--- src/rtl/mem_ctrl_param.sv ---
// Single-port synchronous memory with valid/ready request/response handshakes,
// byte enables and a zero-fill clear engine. Optional lane parity: MEM_CTRL_PARITY_EN.
module mem_ctrl_param #(
   parameter int DATA_W = 32,
   parameter int DEPTH  = 16,
   parameter int ADDR_W = 4
) (
   input  logic                clk,
   input  logic                rst_n,
   input  logic                clr,
   output logic                busy,
   input  logic                req_valid,
   output logic                req_ready,
   input  logic                req_we,
   input  logic [ADDR_W-1:0]   req_addr,
   input  logic [DATA_W-1:0]   req_wdata,
   input  logic [DATA_W/8-1:0] req_be,
   output logic                rsp_valid,
   input  logic                rsp_ready,
`ifdef MEM_CTRL_PARITY_EN
   input  logic                perr_inj,
   output logic                rsp_perr,
`endif
   output logic [DATA_W-1:0]   rsp_rdata
);

   localparam int NB = DATA_W / 8;
   localparam logic [ADDR_W-1:0] LAST_ADDR = ADDR_W'(DEPTH - 1);

   typedef enum logic {S_CLEAR, S_IDLE} state_t;

   state_t              r_state, w_state_nxt;
   logic [ADDR_W-1:0]   r_clr_addr, w_clr_addr_nxt;
   logic                w_busy, w_ready, w_clr_we;
   logic                w_in_range, w_wr_acc, w_rd_acc;
   logic [DATA_W-1:0]   w_rd_data;
   logic [DATA_W-1:0]   r_mem [DEPTH];
   logic                r_rsp_valid;
   logic [DATA_W-1:0]   r_rsp_rdata;

   assign w_in_range = ({1'b0, req_addr} < (ADDR_W + 1)'(DEPTH));
   assign w_wr_acc   = req_valid && w_ready && req_we && w_in_range;
   assign w_rd_acc   = req_valid && w_ready && !req_we;
   assign w_rd_data  = w_in_range ? r_mem[req_addr] : '0;

   always_ff @(posedge clk or negedge rst_n) begin
      if (!rst_n) begin
         r_state    <= S_CLEAR;
         r_clr_addr <= '0;
      end else begin
         r_state    <= w_state_nxt;
         r_clr_addr <= w_clr_addr_nxt;
      end
   end

   always_comb begin
      w_state_nxt    = r_state;
      w_clr_addr_nxt = r_clr_addr;
      w_busy         = 1'b0;
      w_ready        = 1'b0;
      w_clr_we       = 1'b0;
      case (r_state)
         S_CLEAR: begin
            w_busy   = 1'b1;
            w_clr_we = 1'b1;
            if (r_clr_addr == LAST_ADDR) begin
               w_state_nxt    = S_IDLE;
               w_clr_addr_nxt = '0;
            end else begin
               w_clr_addr_nxt = r_clr_addr + 1'b1;
            end
         end
         S_IDLE: begin
            w_ready = !clr && (!r_rsp_valid || rsp_ready);
            if (clr) w_state_nxt = S_CLEAR;
         end
         default: w_state_nxt = S_CLEAR;
      endcase
   end

   // Storage carries no reset; contents are defined only once CLEAR has swept it.
   always_ff @(posedge clk) begin
      if (w_clr_we) begin
         r_mem[r_clr_addr] <= '0;
      end else if (w_wr_acc) begin
         for (int unsigned i = 0; i < NB; i++) begin
            if (req_be[i]) r_mem[req_addr][8*i +: 8] <= req_wdata[8*i +: 8];
         end
      end
   end

   always_ff @(posedge clk or negedge rst_n) begin
      if (!rst_n) begin
         r_rsp_valid <= 1'b0;
         r_rsp_rdata <= '0;
      end else if (w_rd_acc) begin
         r_rsp_valid <= 1'b1;
         r_rsp_rdata <= w_rd_data;
      end else if (rsp_ready) begin
         r_rsp_valid <= 1'b0;
      end
   end

`ifdef MEM_CTRL_PARITY_EN
   logic [NB-1:0] r_par [DEPTH];
   logic          w_rd_perr;
   logic          r_rsp_perr;

   always_ff @(posedge clk) begin
      if (w_clr_we) begin
         r_par[r_clr_addr] <= '0;
      end else if (w_wr_acc) begin
         for (int unsigned i = 0; i < NB; i++) begin
            if (req_be[i]) r_par[req_addr][i] <= (^req_wdata[8*i +: 8]) ^ perr_inj;
         end
      end
   end

   always_comb begin
      w_rd_perr = 1'b0;
      if (w_in_range) begin
         for (int unsigned i = 0; i < NB; i++) begin
            w_rd_perr = w_rd_perr | ((^r_mem[req_addr][8*i +: 8]) != r_par[req_addr][i]);
         end
      end
   end

   always_ff @(posedge clk or negedge rst_n) begin
      if (!rst_n)        r_rsp_perr <= 1'b0;
      else if (w_rd_acc) r_rsp_perr <= w_rd_perr;
   end

   assign rsp_perr = r_rsp_perr;
`endif

   assign busy      = w_busy;
   assign req_ready = w_ready;
   assign rsp_valid = r_rsp_valid;
   assign rsp_rdata = r_rsp_rdata;

endmodule

--- config.mk ---
export PLATFORM = asap7
export DESIGN_NAME = mem_ctrl_param
export DESIGN_NICKNAME = d
export VERILOG_FILES = /design/src/rtl/mem_ctrl_param.sv
export SDC_FILE = /design/constraint.sdc
export NUM_CORES = 1
export LEC_CHECK = 0
export BUFFER_PORTS_ARGS = -buffer_cell BUFx2_ASAP7_75t_R
export CORE_MARGIN = 1
export CORE_UTILIZATION = 35
export CORNER = BC
export DETAILED_ROUTE_END_ITERATION = 8
export GPL_ROUTABILITY_DRIVEN = 0
export PLACE_DENSITY = 0.59
export SYNTH_ARGS = -nofsm -noshare
export SYNTH_HDL_FRONTEND = slang
export SYNTH_SLANG_ARGS = --single-unit
--- constraint.sdc ---
# times in ps, capacitances in fF
create_clock -name clk -period 250 [get_ports clk]
set_input_delay 12.5 -clock clk [delete_from_list [all_inputs] [get_ports clk]]
set_output_delay 12.5 -clock clk [all_outputs]
set_load 2 [all_outputs]
Word level (Yosys, flattened, before mapping)
Memories as Yosys holds them, arrays and structs flattened. A register that Yosys moved wholly into a read port is not among the register bits.
Cells that the tools add are included.
{"block": "totals", "regBits": 6, "ram_bits": 512, "in_bits": 46, "memories": 1}
{"block": "op_classes", "addsub": 1, "n_eq_ne": 1, "mux": 27, "bitwise_logic": 1, "n_reduce_logical": 11}
{"memory": "r_mem", "words": 16, "width": 32, "read_ports": 1, "rd_clocked_by_memory_dff": 1, "write_ports": 1, "line_no": "37", "rtl": "logic [DATA_W-1:0] r_mem [DEPTH];"}
{"op": "32-bit two-way mux", "count": 1}
{"op": "32-bit OR reduction", "count": 1}
{"op": "1-bit two-way mux", "count": 22}
{"op": "4-bit two-way mux", "count": 3}
{"op": "4-bit by 1-bit adder with 4-bit output, second input constant", "count": 1}
{"op": "4-bit == test, second input constant", "count": 1}
{"op": "1-bit logical AND", "count": 4}
{"op": "1-bit zero test", "count": 4}
{"op": "1-bit one-hot mux with 2 select lines", "count": 1}
{"op": "2-bit nonzero test", "count": 1}
{"op": "1-bit logical OR", "count": 1}
{"op": "1-bit NOT", "count": 1}

Logic depth before layout (Yosys ltp)
{"block": "depth", "ltp_word": 11, "mapped_depth": 10, "mapped_depth_nobuf": 6}

Worst setup path before layout
Ideal clock, no wire load.
{"block": "synth_timing", "path_type": "flip-flop to flip-flop", "from": "register r_state", "to": "memory r_mem[6][14]", "setup_time_ps": 15.1, "arrival_time_ps": 253.5, "t_required_ps": 234.9, "setup_slack_ps": -18.5, "path_stages_with_launch": 11, "path_cell_list": "DFFASRHQNx1 > BUFx3 > NOR2x2 > AND4x1 > AOI21x1 > BUFx2 > OR3x1 > BUFx3 > BUFx3 > NAND2x1 > OA21x2"}
{"block": "synth_via", "elab_chain_len": 8, "word_cells_on_any_way": 20, "classes_between": "mux (17); reduce/logical (3)"}
{"element": "from (decl)", "line_no": "32", "rtl": "state_t r_state, w_state_nxt;"}
{"element": "from (signal assigned)", "line_no": "51", "rtl": "r_state <= w_state_nxt;"}
{"element": "1-bit two-way mux", "line_no": "62", "rtl": "case (r_state)"}
{"element": "1-bit logical AND (2 in a row)", "line_no": "42", "rtl": "assign w_wr_acc = req_valid && w_ready && req_we && w_in_range;"}
{"element": "1-bit two-way mux", "line_no": "85", "rtl": "end else if (w_wr_acc) begin"}
{"element": "1-bit two-way mux", "line_no": "83", "rtl": "if (w_clr_we) begin"}
{"element": "1-bit two-way mux (not written as such)", "line_no": "87", "rtl": "if (req_be[i]) r_mem[req_addr][8*i +: 8] <= req_wdata[8*i +: 8];"}
{"element": "32-bit OR reduction (no source line)"}
{"element": "32-bit two-way mux (no source line) / 4-bit two-way mux (equally long branches)"}
{"element": "to (decl)", "line_no": "37"}
Parallel ways exist; a longest one is shown, timed or not.

Final worst setup path
{"block": "layout_timing", "from": "register r_rsp_valid, in the netlist rsp_valid", "to": "memory r_mem[4][22]"}
{"block": "layout_via", "elab_chain_len": 11, "word_cells_on_any_way": 22, "classes_between": "mux (16); reduce/logical (6)"}
{"element": "from (decl)", "line_no": "38", "rtl": "logic r_rsp_valid;"}
{"element": "from (signal assigned)", "line_no": "94", "rtl": "r_rsp_valid <= 1'b0;"}
{"element": "from (signal assigned)", "line_no": "97", "rtl": "r_rsp_valid <= 1'b1;"}
{"element": "from (signal assigned)", "line_no": "100", "rtl": "r_rsp_valid <= 1'b0;"}
{"element": "1-bit zero test *", "line_no": "74", "rtl": "w_ready = !clr && (!r_rsp_valid || rsp_ready);"}
{"element": "1-bit logical OR *", "line_no": "74"}
{"element": "1-bit logical AND *", "line_no": "74"}
{"element": "1-bit two-way mux *", "line_no": "62"}
{"element": "1-bit logical AND * (2 in a row)", "line_no": "42"}
{"element": "1-bit two-way mux", "line_no": "85"}
{"element": "1-bit two-way mux", "line_no": "83"}
{"element": "1-bit two-way mux (not written as such)", "line_no": "87"}
{"element": "32-bit OR reduction (no source line)"}
{"element": "32-bit two-way mux (no source line) / 4-bit two-way mux (equally long branches)"}
Every way passes the cells marked *; elsewhere a longest branch is shown, timed or not.

==> metrics.yaml <==
sta:
  final.setup.worst_slack_ps: 5.36
  rsz0062_at_grt: "true"
  setup_viol: 0
  slew_headroom: 0.313
  final-max-slew-violation-count: 0
  fmax_ghz: 4.09
  tightest_slew_ps: 220
  finalCriticalPeriod_ps: 245
  min_period_over_period: 0.979
  hold_violations: 0
  final.setup.tns_ps: 0
  finalClockSkew_ps: 10.9
finish:
  final_nets: 3255
  instances_no_fill: 3539
  num_antenna_cells: 0
  nFillCells: 5383
  area_delta_synth_final_pct: 10.2
  final_layout_size_suffix_gt1_frac: 0.414
grt:
  grt_pass1_vias: 22500
  grt_max_degree: 74
  grtUsageTotal: 0.0821
  grt_pass1_wl_um: 12900
  overflow: 0
drt:
  wl_um: 8720
  viasPerCell: 7.40
  drt_iter0_drc: 527
  detail_route.wl_per_cell_um: 2.46
  ant_nets: 0
  dr_wl_m3_um: 4190
  dr.pass1.iters: 4
  dr_wl_m4_um: 545
  vias: 26200
  drc: 0
  drt-m2-wl_um: 3850
synthesis:
  synthTopCellsByCount: "NAND2x1 (744), OA21x2 (539), DFFHQNx1 (512)"
  synthCells: 3015
  synth_cell_type_count: 31
  synthArstFlopShare: 0.0691
  synth_area_um2: 389
  netlist.area_leader.share: 0.384
  yosysTopAreaCell: "DFFHQNx1"
  synthFlopType: "DFFHQNx1"
  yosysSeqAreaShare: 0.421
  ys_seq_elements: 550
  yosys_warnings: 1
  synth_area_leaders: "DFFHQNx1 (38%), NAND2x1 (17%), OA21x2 (14%)"
  postSynthAreaPerCell_um2: 0.129
  yosysMostFrequentCell: "NAND2x1"
pwr:
  pwr_density_cell_nw_per_um2: 43600
  p_leak_nw: 275
  ir_drop_mv: 12.2
placement:
  dp_slack_ps: -0.135
  dp_cells: 3351
  place_hpwl_um: 5600
  portBuffers: 80
clocking:
  cts_sinks: 550
  tritoncts: "done"
  root_buffer: "BUFx8"
  cts.clk_slew.worst_paths_ps: 18
  cts_buffers: 28
  cts_max_level: 1
  clock_latency_ps: 80
  cts_buffer_depth: 3
die:
  coreArea_um2: 1100
  die_w_um: 35.3
  start_util: 0.352
  die_height_um: 35.3
  fp.dieArea_um2: 1250
  std_cell_rows: 123
  ios: 81
critical_path:
  r2r_cells: 8
  end_kind: "flop"
  worstPathArrival_ps: 311
  path_class: "reg2reg"
  worstSetupStartpointType: "flop"
  r2r-start: "rsp_valid"
  critPathRequiredTime_ps: 316
  reg2reg_to: "r_mem[4][22]"
  cp_max_fo: 17
  r2r_slack_ps: 5
min_path:
  hold_end: "r_mem[6][14]"
  min_from: "req_wdata[14]"
  whs_path_depth: 5
  hold_class: "in2reg"
status:
  status: "completed"
run:
  cap_violations: 0
logic make-up after synthesis:
| logic type | after synthesis | share of synthesized area |
|---|---|---|
| AND/OR/NAND/NOR | 988 | 0.226 |
| AO/OA/AOI/OAI | 944 | 0.267 |
| flip-flops | 550 | 0.421 |
| buffers and inverters | 529 | 0.0846 |
| XOR/XNOR | 3 | 0.00124 |
| other | 1 | 0.000113 |
repair_timing:
action                                  in CTS  in global routing
endpoints found under the setup margin       5                118
pin swaps                                    4                  9
endpoints found under the hold margin      553                  0
gates resized for setup                      0                  6
setup buffers                                0                  8
gates cloned                                 0                  4
hold buffers                               124                  0
metal layers:
layer | vias to the layer above | share of wire | GRT usage
M3 | 1015 | 0.48 | 0.165
M1 | 10300 | - | -
M7 | - | 0 | 0
M4 | 111 | 0.063 | 0.0119
M6 | 0 | 0 | 0
M2 | 14800 | 0.44 | 0.211
M5 | 0 | 0.015 | 0.0108
cell usage in the layout, fill, tap and decap left out, drive strengths merged:
cell type / Yosys / final
NAND2: 744 / 744
OA21: 539 / 539
DFFHQN: 512 / 512
BUF: 259 / 427
INV: 270 / 278
OA211: 246 / 246
OR3: 145 / 145
AO21: 84 / 84
AND2: 66 / 66
DFFASRHQN: 38 / 38
TIEHI: 1 / 38
AO211: 32 / 34
OAI21: 24 / 24
NOR2: 13 / 13
AO32: 12 / 12
NAND3: 5 / 5
AND4: 5 / 5
AOI21: 4 / 4
AND3: 3 / 3
OR2: 3 / 3
XNOR2: 3 / 3
OAI22: 3 / 3
OR5: 2 / 2
AND5: 1 / 2
OR4: 1 / 1
sequential cells by signal, indices dropped and copies added (netlist names):
name and flops:
r_mem 512, rsp_rdata 32, r_clr_addr 4, r_state 1, rsp_valid 1
critical path: stages (launching register included):
cell and delay (ps):
DFFASRHQNx1 43, BUFx3 17, NOR2x1 10, OR5x1 44, OAI22x1 18, BUFx6f 24
AO211x2 24, BUFx6f 16, OA21x2 21
layout make-up:
type	count	area [um2]	share of cell area
well taps	308	8.98	0.0210
flip-flops and latches	550	164	0.382
clock inverters	8	0.685	0.00160
repair buffers	383	36.3	0.0847
inverters	270	11.9	0.0277
clock buffers	44	12.7	0.0297
multi-input cells	1938	193	0.450
tie cells	38	1.66	0.00388
worst max path at each step:
stage,from,endpoint,slack [ps],depth (start not counted)
floorplan,r_state,r_mem[10][13],-4,10
detailed placement,req_be[3],r_mem[7][31],-0.1,7
CTS,rsp_valid,r_mem[15][23],1,7
global route,r_state,r_mem[8][3],-0.6,9
global placement,req_be[3],r_mem[7][31],-2,7
finish,rsp_valid,r_mem[4][22],5,8
report_power, final:
part	switching [mW]	internal, mW	total (mW)
Sequential	1.32	6.75	8.07
Clock	1.21	1.47	2.68
Combinational	3.19	4.72	7.92
Total	5.72	12.9	18.7
stage by stage:
step / cell area, um2 / hold slack (ps) / utilization / power, mW
finish: 428 / 4.17 / 0.388 / 18.7
global route: 428 / 1.93 / 0.388 / 19.2
CTS: 427 / 0.384 / 0.386 / 18.7
detailed placement: 404 / 40.1 / 0.366 / 16.0
global placement: 404 / 40.6 / 0.366 / 15.9
floorplan: 392 / -4.40 / - / 15.1
Note: power is estimated with default switching activity, not from simulation.
